$ cat config.mk
export PLATFORM = asap7
export DESIGN_NAME = rr_mux
export DESIGN_NICKNAME = d
export VERILOG_FILES = /design/src/rtl/mux_pkg.sv /design/src/rtl/rr_arbiter.sv /design/src/rtl/rr_mux.sv
export SDC_FILE = /design/constraint.sdc
export NUM_CORES = 1
export LEC_CHECK = 0
export ABC_AREA = 1
export BUFFER_PORTS_ARGS = -buffer_cell BUFx2_ASAP7_75t_R
export CAP_MARGIN = 20
export CORE_MARGIN = 1
export CORE_UTILIZATION = 55
export CORNER = BC
export CTS_BUF_LIST = BUFx8_ASAP7_75t_R
export DETAILED_ROUTE_END_ITERATION = 6
export GPL_ROUTABILITY_DRIVEN = 0
export PLACE_DENSITY = 0.84
export SYNTH_ARGS = -nofsm -noshare
export SYNTH_HDL_FRONTEND = slang
export SYNTH_SLANG_ARGS = --single-unit
$ cat constraint.sdc
# times in ps, capacitances in fF
create_clock -name clk -period 390 [get_ports clk]
set_input_delay 19.5 -clock clk [delete_from_list [all_inputs] [get_ports clk]]
set_output_delay 19.5 -clock clk [all_outputs]
set_load 0.5 [all_outputs]
$ cat src/rtl/mux_pkg.sv
// Shared definitions for the round-robin multiplexer slice.
// Holds the mode encodings that rr_mux compares against its mode input.
package mux_pkg;

  // mode input encodings
  localparam logic MODE_DIRECT = 1'b0;
  localparam logic MODE_RR     = 1'b1;

endpackage

$ cat src/rtl/rr_arbiter.sv
// Purely combinational rotating-priority search.
// Ports:
//   req       [N-1:0]    request vector, one bit per channel
//   ptr       [SELW-1:0] highest-priority channel this cycle (must be < N)
//   gnt_valid            at least one request is present
//   gnt_idx   [SELW-1:0] first requesting channel at or after ptr, wrapping at N
module rr_arbiter #(
  parameter int N    = 8,
  parameter int SELW = $clog2(N)
) (
  input  logic [N-1:0]    req,
  input  logic [SELW-1:0] ptr,
  output logic            gnt_valid,
  output logic [SELW-1:0] gnt_idx
);

  // One spare bit so ptr + offset never overflows before the modulo-N fold.
  localparam logic [SELW:0] N_W = (SELW+1)'(N);

  logic [SELW:0] sum_s;
  logic [SELW:0] cand_s;

  // Scan offsets from the farthest to the nearest; the nearest requester is
  // written last and therefore wins. The fold handles non-power-of-two N.
  always_comb begin
    gnt_valid = 1'b0;
    gnt_idx   = {SELW{1'b0}};
    sum_s     = {(SELW+1){1'b0}};
    cand_s    = {(SELW+1){1'b0}};
    for (int i = N - 1; i >= 0; i--) begin
      sum_s     = {1'b0, ptr} + (SELW+1)'(i);
      cand_s    = (sum_s >= N_W) ? (sum_s - N_W) : sum_s;
      gnt_valid = gnt_valid | req[cand_s[SELW-1:0]];
      gnt_idx   = req[cand_s[SELW-1:0]] ? cand_s[SELW-1:0] : gnt_idx;
    end
  end

endmodule

$ cat src/rtl/rr_mux.sv
// N-channel multiplexer with valid/ready handshakes and a single registered
// output stage. Channels are picked either directly by index (mode 0) or by a
// rotating round-robin scan (mode 1).
// Ports:
//   clk, rst             rising-edge clock, synchronous active-high reset
//   mode                 0 = direct select, 1 = round-robin
//   sel       [SELW-1:0] channel index used in direct mode
//   in_data   [N*W-1:0]  channel k at bits [k*W +: W]
//   in_valid  [N-1:0]    per-channel valid
//   in_ready  [N-1:0]    per-channel accept strobe (combinational, one-hot or zero)
//   out_data  [W-1:0]    registered selected word
//   out_valid            out_data holds an unconsumed word
//   out_ready            downstream accepts out_data
//   out_chan  [SELW-1:0] channel that sourced out_data
module rr_mux
  import mux_pkg::*;
#(
  parameter int N    = 8,
  parameter int W    = 8,
  parameter int SELW = $clog2(N)
) (
  input  logic            clk,
  input  logic            rst,
  input  logic            mode,
  input  logic [SELW-1:0] sel,
  input  logic [N*W-1:0]  in_data,
  input  logic [N-1:0]    in_valid,
  output logic [N-1:0]    in_ready,
  output logic [W-1:0]    out_data,
  output logic            out_valid,
  input  logic            out_ready,
  output logic [SELW-1:0] out_chan
);

  localparam logic [SELW:0]   N_W      = (SELW+1)'(N);
  localparam logic [SELW-1:0] LAST_IDX = SELW'(N - 1);

  logic [SELW-1:0] ptr_r;
  logic [W-1:0]    out_data_r;
  logic [SELW-1:0] out_chan_r;
  logic            out_valid_r;

  logic            free_s;
  logic            sel_ok_s;
  logic            arb_valid_s;
  logic [SELW-1:0] arb_idx_s;
  logic            gnt_s;
  logic            rr_gnt_s;
  logic [SELW-1:0] gnt_idx_s;
  logic [SELW-1:0] ptr_next_s;

  rr_arbiter #(
    .N    (N),
    .SELW (SELW)
  ) u_arb (
    .req       (in_valid),
    .ptr       (ptr_r),
    .gnt_valid (arb_valid_s),
    .gnt_idx   (arb_idx_s)
  );

  // Output stage can accept a word if empty or being drained this cycle.
  always_comb begin
    free_s   = ~out_valid_r | out_ready;
    sel_ok_s = ({1'b0, sel} < N_W);
  end

  // Grant selection; nothing is granted during reset or while the stage is full.
  always_comb begin
    gnt_s     = 1'b0;
    rr_gnt_s  = 1'b0;
    gnt_idx_s = {SELW{1'b0}};
    if (rst || !free_s) begin
      gnt_s = 1'b0;
    end else if (mode == MODE_RR) begin
      gnt_s     = arb_valid_s;
      rr_gnt_s  = arb_valid_s;
      gnt_idx_s = arb_idx_s;
    end else if (sel_ok_s && in_valid[sel]) begin
      gnt_s     = 1'b1;
      gnt_idx_s = sel;
    end else begin
      gnt_s = 1'b0;
    end
  end

  // Ready strobe back to the granted channel and the post-grant pointer.
  always_comb begin
    in_ready   = gnt_s ? ({{(N-1){1'b0}}, 1'b1} << gnt_idx_s) : {N{1'b0}};
    ptr_next_s = (gnt_idx_s == LAST_IDX) ? {SELW{1'b0}} : (gnt_idx_s + SELW'(1));
  end

  // Output register and round-robin pointer. A grant in the same cycle as a
  // consume reloads the stage, so out_valid stays high at full throughput.
  always_ff @(posedge clk) begin
    if (rst) begin
      out_valid_r <= 1'b0;
      out_data_r  <= {W{1'b0}};
      out_chan_r  <= {SELW{1'b0}};
      ptr_r       <= {SELW{1'b0}};
    end else if (gnt_s) begin
      out_valid_r <= 1'b1;
      out_data_r  <= in_data[gnt_idx_s*W +: W];
      out_chan_r  <= gnt_idx_s;
      ptr_r       <= rr_gnt_s ? ptr_next_s : ptr_r;
    end else if (free_s) begin
      out_valid_r <= 1'b0;
    end
  end

  assign out_data  = out_data_r;
  assign out_valid = out_valid_r;
  assign out_chan  = out_chan_r;

endmodule

$ cat asap7_excerpts/config.mk
# Some lines of asap7/config.mk
# The design's config.mk overrides what is set with ?=.
export DONT_USE_CELLS          = *x1p*_ASAP7* *xp*_ASAP7*
export DONT_USE_CELLS          += SDF* ICG*
export IO_PLACER_H             ?= M4
export IO_PLACER_V             ?= M5
export PLACE_DENSITY ?= 0.60
export MIN_ROUTING_LAYER       ?= M2
export MIN_CLK_ROUTING_LAYER   ?= M4
export MAX_ROUTING_LAYER       ?= M7
$ cat asap7_excerpts/tech.lef
# Some lines of asap7/lef/asap7_tech_1x_201209.lef
LAYER M1
  TYPE ROUTING ;
  DIRECTION VERTICAL ;
  PITCH 0.036 ;
  WIDTH 0.018 ;
END M1
LAYER M2
  TYPE ROUTING ;
  DIRECTION HORIZONTAL ;
  WIDTH 0.018 ;
  PITCH 0.045 0.036 ;
END M2
LAYER M3
  TYPE ROUTING ;
  DIRECTION VERTICAL ;
  PITCH 0.036 ;
  WIDTH 0.018 ;
END M3
LAYER M4
  TYPE ROUTING ;
  DIRECTION HORIZONTAL ;
  PITCH 0.048 ;
  WIDTH 0.024 ;
END M4
LAYER M5
  TYPE ROUTING ;
  DIRECTION VERTICAL ;
  PITCH 0.048 ;
  WIDTH 0.024 ;
END M5
LAYER M6
  TYPE ROUTING ;
  DIRECTION HORIZONTAL ;
  PITCH 0.064 ;
  WIDTH 0.032 ;
END M6
LAYER M7
  TYPE ROUTING ;
  DIRECTION VERTICAL ;
  PITCH 0.064 ;
  WIDTH 0.032 ;
  TYPE ROUTING ;
  DIRECTION VERTICAL ;
END M7
# Some lines of asap7/lef/asap7sc7p5t_28_R_1x_220121a.lef
SITE asap7sc7p5t
  CLASS CORE ;
  SIZE 0.054 BY 0.270 ;
END asap7sc7p5t
$ cat asap7_excerpts/setRC.tcl
# Some lines of asap7/setRC.tcl
# kohm/um and fF/um, for estimates until the routed wires are extracted.
set_layer_rc -layer M2 -resistance 4.62311E-02 -capacitance 1.84542E-01
set_layer_rc -layer M3 -resistance 3.63251E-02 -capacitance 1.53955E-01
set_layer_rc -layer M4 -resistance 2.03083E-02 -capacitance 1.89434E-01
set_layer_rc -layer M5 -resistance 1.93005E-02 -capacitance 1.71593E-01
set_layer_rc -layer M6 -resistance 1.18619E-02 -capacitance 1.76146E-01
set_layer_rc -layer M7 -resistance 1.25311E-02 -capacitance 1.47030E-01
set_wire_rc -signal -resistance 3.23151E-02 -capacitance 1.73323E-01
set_wire_rc -clock -resistance 5.13971E-02 -capacitance 1.44549E-01
$ cat asap7_excerpts/cells.lib
/* An excerpt, not the whole library; the values are those that the flow read. It holds, for a
   selection of cell families, the type with the most instances after synthesis of run 1. Some cells
   of the worst setup path after synthesis of run 1 are included. Delay tables are given for some
   arcs of that path, cut to the rows and columns near its slews and loads. Units and nominal
   conditions, the same in each file, are given once. Other cells, attributes and tables are
   omitted. */
/* asap7/lib/NLDM/asap7sc7p5t_AO_RVT_FF_nldm_211120.lib.gz */
library (asap7sc7p5t_AO_RVT_FF_nldm_211120) {
  delay_model : table_lookup;
  capacitive_load_unit (1,ff);
  leakage_power_unit : "1pW";
  time_unit : "1ps";
  voltage_unit : "1V";
  input_threshold_pct_fall : 50;
  input_threshold_pct_rise : 50;
  nom_temperature : 0;
  nom_voltage : 0.77;
  output_threshold_pct_fall : 50;
  output_threshold_pct_rise : 50;
  slew_lower_threshold_pct_fall : 10;
  slew_lower_threshold_pct_rise : 10;
  slew_upper_threshold_pct_fall : 90;
  slew_upper_threshold_pct_rise : 90;
  operating_conditions (PVT_0P77V_0C) {
    process : 1;
    temperature : 0;
    voltage : 0.77;
  }
  cell (AOI21x1_ASAP7_75t_R) {
    area : 0.11664;
    leakage_power () {
      value : 80.7926;
    }
    pin (Y) {
      direction : output;
      function : "(!A1 * !B) + (!A2 * !B)";
    }
    pin (A1) {
      direction : input;
      capacitance : 1.23979;
      rise_capacitance : 1.22328;
      fall_capacitance : 1.23979;
    }
    pin (A2) {
      direction : input;
      capacitance : 1.08977;
      rise_capacitance : 1.08884;
      fall_capacitance : 1.08977;
    }
    pin (B) {
      direction : input;
      capacitance : 1.24162;
      rise_capacitance : 1.24162;
      fall_capacitance : 1.23913;
    }
  }
}
/* asap7/lib/NLDM/asap7sc7p5t_INVBUF_RVT_FF_nldm_220122.lib.gz */
library (asap7sc7p5t_INVBUF_RVT_FF_nldm_211120) {
  lu_table_template (delay_template_7x7_x1) {
    variable_1 : input_net_transition;
    variable_2 : total_output_net_capacitance;
  }
  cell (BUFx3_ASAP7_75t_R) {
    area : 0.08748;
    pin (Y) {
      direction : output;
      function : "A";
      timing () {
        related_pin : "A";
        timing_sense : positive_unate;
        timing_type : combinational;
        cell_fall (delay_template_7x7_x1) {
          index_1 ("40, 80");
          index_2 ("5.76, 11.52");
          values ( \
            "26.0286, 30.9357", \
            "32.795, 37.8172" \
          );
        }
      }
    }
    pin (A) {
      direction : input;
      capacitance : 0.693513;
      rise_capacitance : 0.693366;
      fall_capacitance : 0.693513;
    }
  }
  cell (INVx1_ASAP7_75t_R) {
    area : 0.04374;
    leakage_power () {
      value : 32.6162;
    }
    pin (Y) {
      direction : output;
      function : "!A";
    }
    pin (A) {
      direction : input;
      capacitance : 0.683716;
      rise_capacitance : 0.683678;
      fall_capacitance : 0.683716;
    }
  }
}
/* asap7/lib/NLDM/asap7sc7p5t_OA_RVT_FF_nldm_211120.lib.gz */
library (asap7sc7p5t_OA_RVT_FF_nldm_211120) {
  lu_table_template (delay_template_7x7_x1) {
    variable_1 : input_net_transition;
    variable_2 : total_output_net_capacitance;
  }
  cell (OAI21x1_ASAP7_75t_R) {
    area : 0.11664;
    pin (Y) {
      direction : output;
      function : "(!A1 * !A2) + (!B)";
      timing () {
        related_pin : "A2";
        timing_sense : negative_unate;
        timing_type : combinational;
        cell_fall (delay_template_7x7_x1) {
          index_1 ("10, 20");
          index_2 ("0.72, 1.44, 2.88, 5.76, 11.52");
          values ( \
            "7.03989, 8.62288, 11.5487, 17.3292, 28.7951", \
            "8.36556, 10.1542, 13.3661, 19.3591, 30.8321" \
          );
        }
      }
    }
    pin (A1) {
      direction : input;
      capacitance : 1.23921;
      rise_capacitance : 1.23921;
      fall_capacitance : 1.22492;
    }
    pin (A2) {
      direction : input;
      capacitance : 1.07892;
      rise_capacitance : 1.07761;
      fall_capacitance : 1.07892;
    }
    pin (B) {
      direction : input;
      capacitance : 1.37889;
      rise_capacitance : 1.37827;
      fall_capacitance : 1.37889;
    }
  }
}
/* asap7/lib/NLDM/asap7sc7p5t_SIMPLE_RVT_FF_nldm_211120.lib.gz */
library (asap7sc7p5t_SIMPLE_RVT_FF_nldm_250407) {
  lu_table_template (delay_template_7x7) {
    variable_1 : input_net_transition;
    variable_2 : total_output_net_capacitance;
  }
  cell (AND2x2_ASAP7_75t_R) {
    area : 0.08748;
    cell_leakage_power : 91.3895;
    leakage_power () {
      value : 91.3895;
    }
    pin (Y) {
      direction : output;
      function : "(A * B)";
    }
    pin (A) {
      direction : input;
      capacitance : 0.565527;
      rise_capacitance : 0.565527;
      fall_capacitance : 0.554236;
    }
    pin (B) {
      direction : input;
      capacitance : 0.577011;
      rise_capacitance : 0.576139;
      fall_capacitance : 0.577011;
    }
  }
  cell (NAND2x1_ASAP7_75t_R) {
    area : 0.08748;
    cell_leakage_power : 73.0228;
    leakage_power () {
      value : 73.0228;
    }
    pin (Y) {
      direction : output;
      function : "(!A) + (!B)";
      timing () {
        related_pin : "A";
        timing_sense : negative_unate;
        timing_type : combinational;
        cell_rise (delay_template_7x7) {
          index_1 ("5, 10, 20");
          index_2 ("2.88, 5.76");
          values ( \
            "13.6493, 21.2951", \
            "15.3268, 23.0008", \
            "18.764, 26.4519" \
          );
        }
      }
    }
    pin (A) {
      direction : input;
      capacitance : 1.07898;
      rise_capacitance : 1.07898;
      fall_capacitance : 1.04531;
    }
    pin (B) {
      direction : input;
      capacitance : 1.08055;
      rise_capacitance : 1.07894;
      fall_capacitance : 1.08055;
    }
  }
  cell (NOR2x1_ASAP7_75t_R) {
    area : 0.08748;
    pin (Y) {
      direction : output;
      function : "(!A * !B)";
      timing () {
        related_pin : "A";
        timing_sense : negative_unate;
        timing_type : combinational;
        cell_rise (delay_template_7x7) {
          index_1 ("5, 10, 20");
          index_2 ("0.72, 1.44");
          values ( \
            "6.86443, 8.7756", \
            "8.09743, 10.0696", \
            "9.68593, 12.0373" \
          );
        }
      }
    }
    pin (A) {
      direction : input;
      capacitance : 1.08944;
      rise_capacitance : 1.05275;
      fall_capacitance : 1.08944;
    }
    pin (B) {
      direction : input;
      capacitance : 1.10419;
      rise_capacitance : 1.10419;
      fall_capacitance : 1.10223;
    }
  }
}
# == The excerpt's cells in the synthesized netlist of run 1 ==
# synth_cell_usage
cell,count,total_area_um2
NAND2x1,109,9.535
AND2x2,50,4.374
INVx1,48,2.100
AOI21x1,44,5.132
OAI21x1,41,4.782
NOR2x1,39,3.412
BUFx3,3,0.262
other types (18),110,14.288
total,444,43.886

# == Worst setup path after synthesis of run 1, arc by arc ==
# OpenSTA, ideal clock, no wires.
# synth_path_start
kind,reg-to-reg
launch_clk_at_ps,0.0
# synth_arcs
cell,arc,edges,input_slew_ps,fanout,output_load_fF,arc_delay_ps
DFFHQNx1,CLK->QN,rise->rise,0.0,1,1.33,35.1
BUFx6f,A->Y,rise->rise,16.7,5,5.22,15.8
BUFx6f,A->Y,rise->rise,8.8,10,10.27,16.4
XNOR2x2,B->Y,rise->fall,13.7,4,4.57,31.5
INVx2,A->Y,fall->rise,16.2,3,3.25,10.8
OAI21x1,B->Y,rise->fall,13.5,3,3.22,14.0
NAND2x1,B->Y,fall->rise,19.7,4,4.68,22.0
NOR2x1,A->Y,rise->fall,33.8,1,1.09,14.3
NOR2x1,A->Y,fall->rise,15.6,1,1.08,10.1
OAI21x1,A2->Y,rise->fall,11.7,1,1.09,8.1
AOI21x1,A2->Y,fall->rise,12.5,1,1.08,10.2
OAI21x1,A2->Y,rise->fall,15.3,9,9.08,25.0
BUFx3,A->Y,fall->fall,44.6,10,6.70,27.6
NAND2x1,A->Y,fall->rise,15.4,3,3.13,17.8
XOR2x2,A->Y,rise->rise,24.8,1,0.61,27.0
OA21x2,A1->Y,rise->rise,7.0,1,0.62,14.9
# synth_capture
arrival_time_ps,300.6
t_required_ps,375.0
setup_slack_ps,74.3

==> out/metrics.yaml, run 1 <==
grt:
  grt_max_degree: 21
  overflow: 0
  grt_pass1_vias: 3699
  grt_pass1_wl_mm: 1.69
  grt_usage_pct: 10.5
clock_network:
  h-tree-depth: 1
  numCtsBuffers: 3
  cts_tree: "done"
  cts_sinks: 15
  clockBufferDepth: 2
  clk_transition_reported_paths_ps: 10
  cts-root-buf: "BUFx8"
  insertion_delay_ps: 33
yosys:
  synth_fp_nets: 523
  yosys-top-cells-count: "109 x NAND2x1, 50 x AND2x2, 48 x INVx1"
  yosysWarnings: 1
  ys_seq_elements: 15
  syn_avg_cell_area_um2: 0.0988
  synth.distinct_cells: 25
  synth_area_leaders: "NAND2x1 22%, AOI21x1 12%, OAI21x1 11%, AND2x2 10%, DFFHQNx1 10%"
  synth_most_common_cell: "NAND2x1"
  synth_area_leader_cell: "NAND2x1"
  synth.top_cell.area_share_pct: 21.7
  synthFlopType: "DFFHQNx1"
  synth_seq_area_share_pct: 9.97
  synth_area_um2: 43.9
  synth_cells: 444
  postSynth.asyncResetShare_pct: 0
place:
  post-place-cells: 598
  io_buffer_count: 98
  dpl_worst_slack_ps: 25.1
  hpwl_um: 892
worst_setup_path:
  path_common_cell: "INVx1"
  cp.required_ps: 371
  crit_chain: "BUFx3, NOR2x1, XOR2x2, INVx1, AO21x1, INVx1, NOR2x2, INVx1, NAND2x1, OAI21x1, NAND2x1, AOI21x1, AND3x1, BUFx2"
  cp.arrival_ps: 361
  r2r_slack_ps: 36
  cp_slowest_stage_delay_ps: 53
  worst_setup_path_start_kind: "flop"
  end_kind: "primary output"
  critPathMaxFanout: 17
  crit_path_top_delay_cell: "DFFHQNx2"
  critPathKind: "flop to primary output"
floorplanning:
  std_cell_rows: 32
  core-area_um2: 76.5
  ioPinCount: 99
  fp.dieW_um: 10.9
  start_util_pct: 57.4
  die-area_um2: 120
  die_y_um: 10.9
route:
  vias_per_cell: 6.43
  vias: 3924
  drtAntennaViolNets: 0
  first_pass_iters: 3
  wire_per_inst_um: 1.73
  routed_wl_mm: 1.06
  drc_errors: 0
  drt_iter0_markers: 30
finish:
  area_delta_synth_final_pct: 21.9
  multiInputGateArea_um2: 35.1
  diodes: 0
  layout-drive-gt1-share_pct: 40.1
  fin_nets: 626
  final_cell_count_no_fill: 610
  n_fill_cell: 419
  area.sequential_um2: 4.39
sta:
  fmaxAchievable_mhz: 2630
  maxSlewViolCount: 0
  max_slew_margin_pct: 64.2
  fin_crit_sh_pct: 97.7
  worst_pin_slew_ps: 114
  hold_viol: 0
  fin_skew_ps: 0.632
  setup_viol_count_final: 0
  setup_ws_ps: 9.16
  period_needed_ps: 381
  rsz0062_at_grt: "true"
pwr:
  total_power_mw: 0.484
  p_leak_nw: 35.6
  ir_drop_v: 0.00248
  power.density_mw_per_mm2: 9050
flow_run:
  maxCapViolCount: 0
min_path:
  hold_path.class: "input port to flop"
outcome:
  outcome: "complete, no violations"
[final timing paths]
path | startpoint | cells after the start | to
max reg2reg | ptr_r[0] | 18 | out_data[1]
min | rst | 2 | out_data[4]
max | ptr_r[0] | 14 | in_ready[1]
min reg2reg | out_chan[2] | 2 | out_chan[2]
[flip-flops by register name, indices dropped and copies added (netlist names)]
signal / flops
out_data: 8
ptr_r: 3
out_valid: 1
out_chan: 3
[per-layer routing]
layer | track usage, % | share of wire, % | routed length, um | vias up
M2 | 24.6 | 36 | 385 | 2011
M4 | 1.86 | 11 | 112 | 51
M6 | 0 | 0 | 0 | 0
M3 | 21.4 | 48 | 507 | 251
M1 | - | - | - | 1611
M5 | 2.97 | 4.7 | 50 | 0
M7 | 0 | 0 | 0 | -
[layout make-up]
class	instances	share of cell area [%]
Inverter	54	4.72
Multi-Input combinational cell	355	65.6
Timing Repair Buffer	118	17.0
Tap cell	64	3.49
Clock inverter	1	0.0818
Clock buffer	3	0.981
Sequential cell	15	8.21
[power by group]
group | switching, mW | total (mW) | internal, mW
logic | 0.209 | 0.353 | 0.144
registers | 0.00390 | 0.0742 | 0.0703
clock network | 0.0211 | 0.0566 | 0.0354
[cell usage in the layout, fill, tap and decap left out]
cell type | netlist | routed
DFFHQNx1 | 15 | 14
INVx2 | 5 | 6
DFFHQNx2 | 0 | 1
BUFx2 | 9 | 98
XNOR2x2 | 2 | 2
BUFx3 | 3 | 19
BUFx12f | 0 | 1
AOI21x1 | 44 | 44
AND2x2 | 50 | 50
BUFx8 | 0 | 3
INVx3 | 0 | 1
AOI211x1 | 1 | 1
AND3x1 | 4 | 4
INVx4 | 1 | 1
AOI221x1 | 1 | 1
XOR2x2 | 4 | 4
NAND2x1 | 109 | 108
OA21x2 | 25 | 25
NAND2x2 | 3 | 4
OAI21x1 | 41 | 41
NOR2x1 | 39 | 39
AO21x1 | 26 | 26
INVx1 | 48 | 47
NOR2x2 | 3 | 3
AND4x1 | 1 | 1
NAND3x1 | 1 | 1
OA211x2 | 1 | 1
[worst max-delay path, delay by kind of cell, from the launching register on]
family	cells	cell delay, ps
AOI/OAI and AO/OA	3	82
buffers and inverters	5	83
and+or+nand+nor	5	73
DFF	1	53
xor gates and xnor gates	1	32
[kinds of logic after synthesis]
| kind of cell | Yosys count | share of synthesized area (%) |
|---|---|---|
| AND/OR/NAND/NOR | 210 | 42.9 |
| AO/OA/AOI/OAI | 139 | 34.7 |
| buffers and inverters | 74 | 10.3 |
| flip-flops | 15 | 9.97 |
| XOR/XNOR | 6 | 2.19 |
[through the flow]
| step | util (%) | hold slack [ps] | instance area [um2] | setup TNS, ps |
|---|---|---|---|---|
| 4_1_cts | 69.0 | 8.32 | 52.8 | 0 |
| 5_1_grt | 69.9 | 9.56 | 53.5 | -1.13 |
| 3_3_place_gp | 67.9 | 43.3 | 52.0 | 0 |
| 3_5_place_dp | 67.9 | 43.8 | 52.0 | 0 |
| 6_report | 69.9 | 9.07 | 53.5 | 0 |
| 2_1_floorplan | - | 33.1 | 43.9 | 0 |
[what timing repair did]
item	4_1_cts	5_1_grt
endpoints found under the setup margin	1	1
setup buffers	2	6
hold buffers	0	0
pin swaps	0	1
endpoints found under the hold margin	0	0
gates resized for setup	3	3
(Power assumes the default switching activity.)
==> run 2, diff against run 1 <==
--- a/config.mk
+++ b/config.mk
@@ -8,13 +8,13 @@
 export ABC_AREA = 1
 export BUFFER_PORTS_ARGS = -buffer_cell BUFx2_ASAP7_75t_R
 export CAP_MARGIN = 20
-export CORE_MARGIN = 1
+export CORE_MARGIN = 0.75
 export CORE_UTILIZATION = 55
 export CORNER = BC
 export CTS_BUF_LIST = BUFx8_ASAP7_75t_R
 export DETAILED_ROUTE_END_ITERATION = 6
 export GPL_ROUTABILITY_DRIVEN = 0
-export PLACE_DENSITY = 0.84
+export PLACE_DENSITY = 0.89
 export SYNTH_ARGS = -nofsm -noshare
 export SYNTH_HDL_FRONTEND = slang
 export SYNTH_SLANG_ARGS = --single-unit
==> run 2 against run 1 <==
Against the previous run:
- final cell count down 0.82%
- clock skew up 0.48 ps
- worst hold slack worse by 0.17 ps
- fmax up 1.2%
- register-to-register slack worse by 10 ps
- clock power down 2%
- core utilization down 1.1 points
==> out/metrics.yaml, run 2 (same netlist as run 1, synthesis figures left out) <==
sta:
  setup_ws_ps: 13.6
  max_slew_margin_pct: 64.3
  worst_pin_slew_ps: 114
  maxSlewViolCount: 0
  setup_viol_count_final: 0
  period_needed_ps: 376
  holdWs_ps: 8.90
  fin_skew_ps: 1.11
  finalSetupTns_ps: 0
  fin_crit_sh_pct: 96.5
  fmaxAchievable_mhz: 2660
  hold_viol: 0
floorplanning:
  die-area_um2: 109
  core-area_um2: 77.0
  start_util_pct: 57.0
  ioPinCount: 99
  die_y_um: 10.4
  fp.dieW_um: 10.4
  std_cell_rows: 32
worst_setup_path:
  worst_setup_path_start_kind: "flop"
  path_common_cell: "NOR2x1"
  critPathKind: "flop to primary output"
  cp.arrival_ps: 357
  critPathTopFamily: "simple AND/OR/NAND/NOR gates"
  crit_path_top_delay_cell: "DFFHQNx2"
  end_kind: "primary output"
  cp_slowest_stage_delay_ps: 50
  critPathMaxFanout: 36
  crit_chain: "BUFx3, NOR2x1, XOR2x2, INVx1, AOI21x1, NOR2x1, NAND2x2, NOR2x1, OAI21x1, AOI21x1, OAI21x1, BUFx3, NOR2x1, AND2x2, BUFx2"
  cp.required_ps: 371
  critPathBufInv: 4
grt:
  grt_pass1_wl_mm: 1.67
  overflow: 0
  grt_pass1_vias: 3773
  grt_usage_pct: 11.4
  grt_max_degree: 37
clock_network:
  cts-root-buf: "BUFx8"
  clk_transition_reported_paths_ps: 10
  cts_tree: "done"
  h-tree-depth: 1
  numCtsBuffers: 3
  cts_sinks: 15
  insertion_delay_ps: 33
  clockBufferDepth: 2
finish:
  fin_nets: 621
  finalInstanceArea_um2: 53.0
  area_delta_synth_final_pct: 20.7
  largest_reg_flops: 8
  final_cell_count_no_fill: 605
  fin_util_pct: 68.8
  layout_common_cells: "109 x NAND2x1, 98 x BUFx2, 50 x AND2x2"
  layout_commonest_cell: "NAND2x1"
  layout-drive-gt1-share_pct: 39.2
  diodes: 0
place:
  io_buffer_count: 98
  placed_cell_area_um2: 52.0
  post-place-cells: 598
  hpwl_um: 868
  dpl_worst_slack_ps: 25.7
pwr:
  total_power_mw: 0.477
  ir_drop_v: 0.00334
  power.density_mw_per_mm2: 9000
  p_leak_nw: 35.1
route:
  vias: 3944
  wire_per_inst_um: 1.66
  drc_errors: 0
  first_pass_iters: 2
  vias_per_cell: 6.52
  routed_wl_mm: 1.00
  drtAntennaViolNets: 0
  drt_iter0_markers: 31
flow_run:
  maxCapViolCount: 0
outcome:
  outcome: "complete, no violations"
min_path:
  hold_path.class: "input port to flop"
-- run 2: worst register-to-register path: cells and delay by family (launching register included) --
family / cells / stage delay (ps)
AND/OR/NAND/NOR: 8 / 129
buffers and inverters: 3 / 76
XOR/XNOR: 1 / 30
AO/OA/AOI/OAI: 6 / 68
flip-flops: 1 / 50
-- run 2: worst paths after layout --
check                                 start           to  slack (ps)  depth (start not counted)
worst max register to register     ptr_r[0]  out_data[3]          25                         18
worst min-delay path                    rst  out_data[4]           9                          2
worst min register to register  out_chan[2]  out_chan[2]          52                          2
worst max-delay path               ptr_r[0]  in_ready[4]          14                         15
-- run 2: metal layers --
layer  GRT usage (%)  up-vias  routed length, um
M7                 0        -                  0
M6                 0        0                  0
M5              3.01        0                 49
M4              2.51       61                104
M3              24.3      243                489
M2              24.9     2039                358
M1                 -     1601                  -
-- run 2: area by class of cell --
type,instances,area [um2]
timing repair buffer,113,8.63
clock inverter,1,0.0437
multi-input combinational,355,35.0
fill,381,24.0
inverter,54,2.51
tap,64,1.87
clock buffer,3,0.525
sequential,15,4.39
-- run 2: report_power, final --
| group | switching, mW | total (mW) | internal, mW |
|---|---|---|---|
| logic | 0.207 | 0.348 | 0.140 |
| clock network | 0.0202 | 0.0556 | 0.0354 |
| registers | 0.00310 | 0.0734 | 0.0703 |
-- run 2: what timing repair did --
action	CTS	global route
pin swaps	0	1
cloned	0	0
endpoints found under the setup margin	1	3
setup buffers	1	2
hold buffers	0	0
resized for setup	1	3
==> run 3, diff against run 2 <==
--- a/config.mk
+++ b/config.mk
@@ -17,4 +17,6 @@
 export PLACE_DENSITY = 0.89
 export SYNTH_ARGS = -nofsm -noshare
 export SYNTH_HDL_FRONTEND = slang
+export SYNTH_HIERARCHICAL = 1
+export SYNTH_MINIMUM_KEEP_SIZE = 0
 export SYNTH_SLANG_ARGS = --single-unit
==> run 3 against run 2 <==
Against the previous run:
- fmax down 1.3%
- worst setup slack worse by 4.8 ps
- global-route usage down 0.14 points
- synthesized area decreased by 0.23%
- total power shrank 7.8%
- flip-flop and latch count unchanged
- routed wire length is 1.5% higher
- register-to-register slack is essentially flat
- clock power is 0.9% higher
- critical path type unchanged
==> out/metrics.yaml, run 3 <==
grt:
  use_m3_pct: 23.1
  grt_pass1_wl_mm: 1.64
  grt_usage_pct: 11.3
  use_m2_pct: 25.1
  m4_usage_pct: 1.96
  overflow: 0
  grt_max_degree: 21
  grt_pass1_vias: 3848
  top_usage_layer: "M2"
clock_network:
  cts_sinks: 15
  clk_transition_reported_paths_ps: 10
  cts_hold_buf: 0
  cts_tree: "done"
  numCtsBuffers: 3
  insertion_delay_ps: 33
  h-tree-depth: 1
  clockBufferDepth: 2
  cts-root-buf: "BUFx8"
sta:
  period_needed_ps: 381
  holdWs_ps: 9.51
  max_slew_margin_pct: 76.8
  hold_viol: 0
  setup_ws_ps: 8.78
  setup_viol_count_final: 0
  fin_crit_sh_pct: 97.7
  fmaxAchievable_mhz: 2620
  finalSetupTns_ps: 0
  maxSlewViolCount: 0
  fin_skew_ps: 1.11
  worst_pin_slew_ps: 74.3
worst_setup_path:
  cp.required_ps: 371
  worst_setup_path_start_kind: "flop"
  cp_slowest_stage_delay_ps: 37
  critPathKind: "flop to primary output"
  cp_num_cells: 15
  reg2regPathDepth: 19
  path_common_cell: "NAND2x1"
  crit_chain: "INVx2, BUFx3, XOR2x2, AOI21x1, AO21x1, NAND2x1, INVx1, AND4x1, NAND2x1, AND3x2, AO21x2, NAND2x2, INVx3, AND2x2, BUFx2"
  critPathTopFamily: "simple AND/OR/NAND/NOR gates"
  critPathMaxFanout: 10
  end_kind: "primary output"
  crit_path_top_delay_cell: "DFFHQNx1"
  critPathBufInv: 5
  cp.arrival_ps: 362
yosys:
  synth_seq_area_share_pct: 9.99
  yosys-top-cells-count: "82 x NAND2x1, 80 x AOI21x1, 70 x INVx1"
  synthSimpleGateAreaFrac_pct: 33.7
  synth_compound_area_share_pct: 39.0
  synth.top_cell.area_share_pct: 21.3
  synth_cells: 434
  postSynth.asyncResetShare_pct: 0
  syn_avg_cell_area_um2: 0.101
  ys_seq_elements: 15
  yosysWarnings: 33
  synth_area_um2: 43.8
  synthXorXnorAreaFrac_pct: 2.20
  synth.distinct_cells: 28
  synth_fp_nets: 513
  synth_adder_area_share_pct: 0
  synth_most_common_cell: "NAND2x1"
  synth_area_leader_cell: "AOI21x1"
  synth_comb_area_leader: "compound AO/OA/AOI/OAI gates"
  synth_area_leaders: "AOI21x1 21%, NAND2x1 16%, OAI21x1 12%, NOR2x1 11%, DFFHQNx1 10%"
  synthFlopType: "DFFHQNx1"
finish:
  area_delta_synth_final_pct: 21.6
  layout_commonest_cell: "BUFx2"
  finalInstanceArea_um2: 53.2
  layout-drive-gt1-share_pct: 34.2
  fin_nets: 618
  diodes: 0
  largest_reg_flops: 8
  fin_util_pct: 69.1
  layout_common_cells: "98 x BUFx2, 80 x AOI21x1, 79 x NAND2x1"
route:
  drc_errors: 0
  drt_iter0_markers: 26
  first_pass_iters: 3
  routed_wl_mm: 1.02
  wire_per_inst_um: 1.69
  vias: 3937
  vias_per_cell: 6.54
  drtAntennaViolNets: 0
min_path:
  hold_depth: 2
  hold_path.class: "input port to flop"
floorplanning:
  start_util_pct: 56.9
  core-area_um2: 77.0
  ioPinCount: 99
  std_cell_rows: 32
  die_y_um: 10.4
  fp.dieW_um: 10.4
  die-area_um2: 109
flow_run:
  maxCapViolCount: 0
pwr:
  p_seq_share_pct: 16.5
  intPower_mw: 0.223
  p_leak_nw: 32.6
  combPwrFrac_pct: 70.8
  clkPwrFrac_pct: 12.8
  p_switching_mw: 0.216
  power.density_mw_per_mm2: 8250
  ir_drop_v: 0.00322
  netSwitchingFraction_pct: 49.2
place:
  dpl_worst_slack_ps: 3.89
  hpwl_um: 825
  io_buffer_count: 98
  placed_cell_area_um2: 51.0
outcome:
  outcome: "complete, no violations"
==> run 3: metrics by stage <==
stage / instances / power (mW)
detailed placement: 585 / 0.367
CTS: 592 / 0.426
global route: 602 / 0.454
finish: 602 / 0.439
floorplan: 434 / 0.328
global placement: 585 / 0.363
==> run 3: timing repair <==
action / 4_1_cts / 5_1_grt
cloned: 0 / 0
resized for setup: 9 / 7
endpoints found under the setup margin: 8 / 8
setup buffers: 3 / 10
pin swaps: 1 / 3
==> run 3: metal layers <==
| layer | wire length, um | up-vias |
|---|---|---|
| M7 | 0 | - |
| M6 | 0 | 0 |
| M5 | 60 | 0 |
| M4 | 92 | 67 |
| M3 | 492 | 278 |
| M2 | 371 | 2025 |
| M1 | - | 1567 |
==> run 3: layout make-up <==
type / count / area (um2)
multi-input combinational: 317 / 33.0
fill: 356 / 23.8
timing repair buffer: 121 / 9.45
sequential: 15 / 4.37
inverter: 81 / 3.97
tap: 64 / 1.87
clock buffer: 3 / 0.525
clock inverter: 1 / 0.0437
==> run 3: worst register-to-register path: stages (launching register included) <==
cell,delay [ps]
DFFHQNx1,43
INVx3,19
XOR2x2,43
OAI21x1,20
AO21x2,24
NAND2x2,17
INVx4,9
AO21x1,17
OAI21x1,10
NAND2x1,11
NAND2x2,10
AND2x2,18
OAI21x1,16
BUFx3,22
BUFx6f,20
NOR2x1,13
OAI21x1,8
NAND2x1,15
AOI21x1,9
AOI21x1,11
==> run 3: logic make-up after synthesis <==
| group | after synthesis |
|---|---|
| buffers and inverters | 102 |
| AO/OA/AOI/OAI | 150 |
| XOR/XNOR | 6 |
| AND/OR/NAND/NOR | 161 |
| flip-flops | 15 |
==> run 3: final timing paths <==
| check | startpoint | endpoint | slack (ps) |
|---|---|---|---|
| setup reg to reg | ptr_r[0] | out_data[0] | 25 |
| hold reg to reg | out_data[2] | out_data[2] | 52 |
| hold / removal | rst | out_data[2] | 10 |
| setup / recovery | ptr_r[1] | in_ready[6] | 9 |
==> run 3: power by group through the flow <==
stage	clock network, mW	logic [mW]	registers, mW
finish	0.0561	0.311	0.0724
global route	0.0574	0.324	0.0727
CTS	0.0556	0.298	0.0723
detailed placement	0	0.293	0.0737
global placement	0	0.289	0.0735
floorplan	0	0.255	0.0732
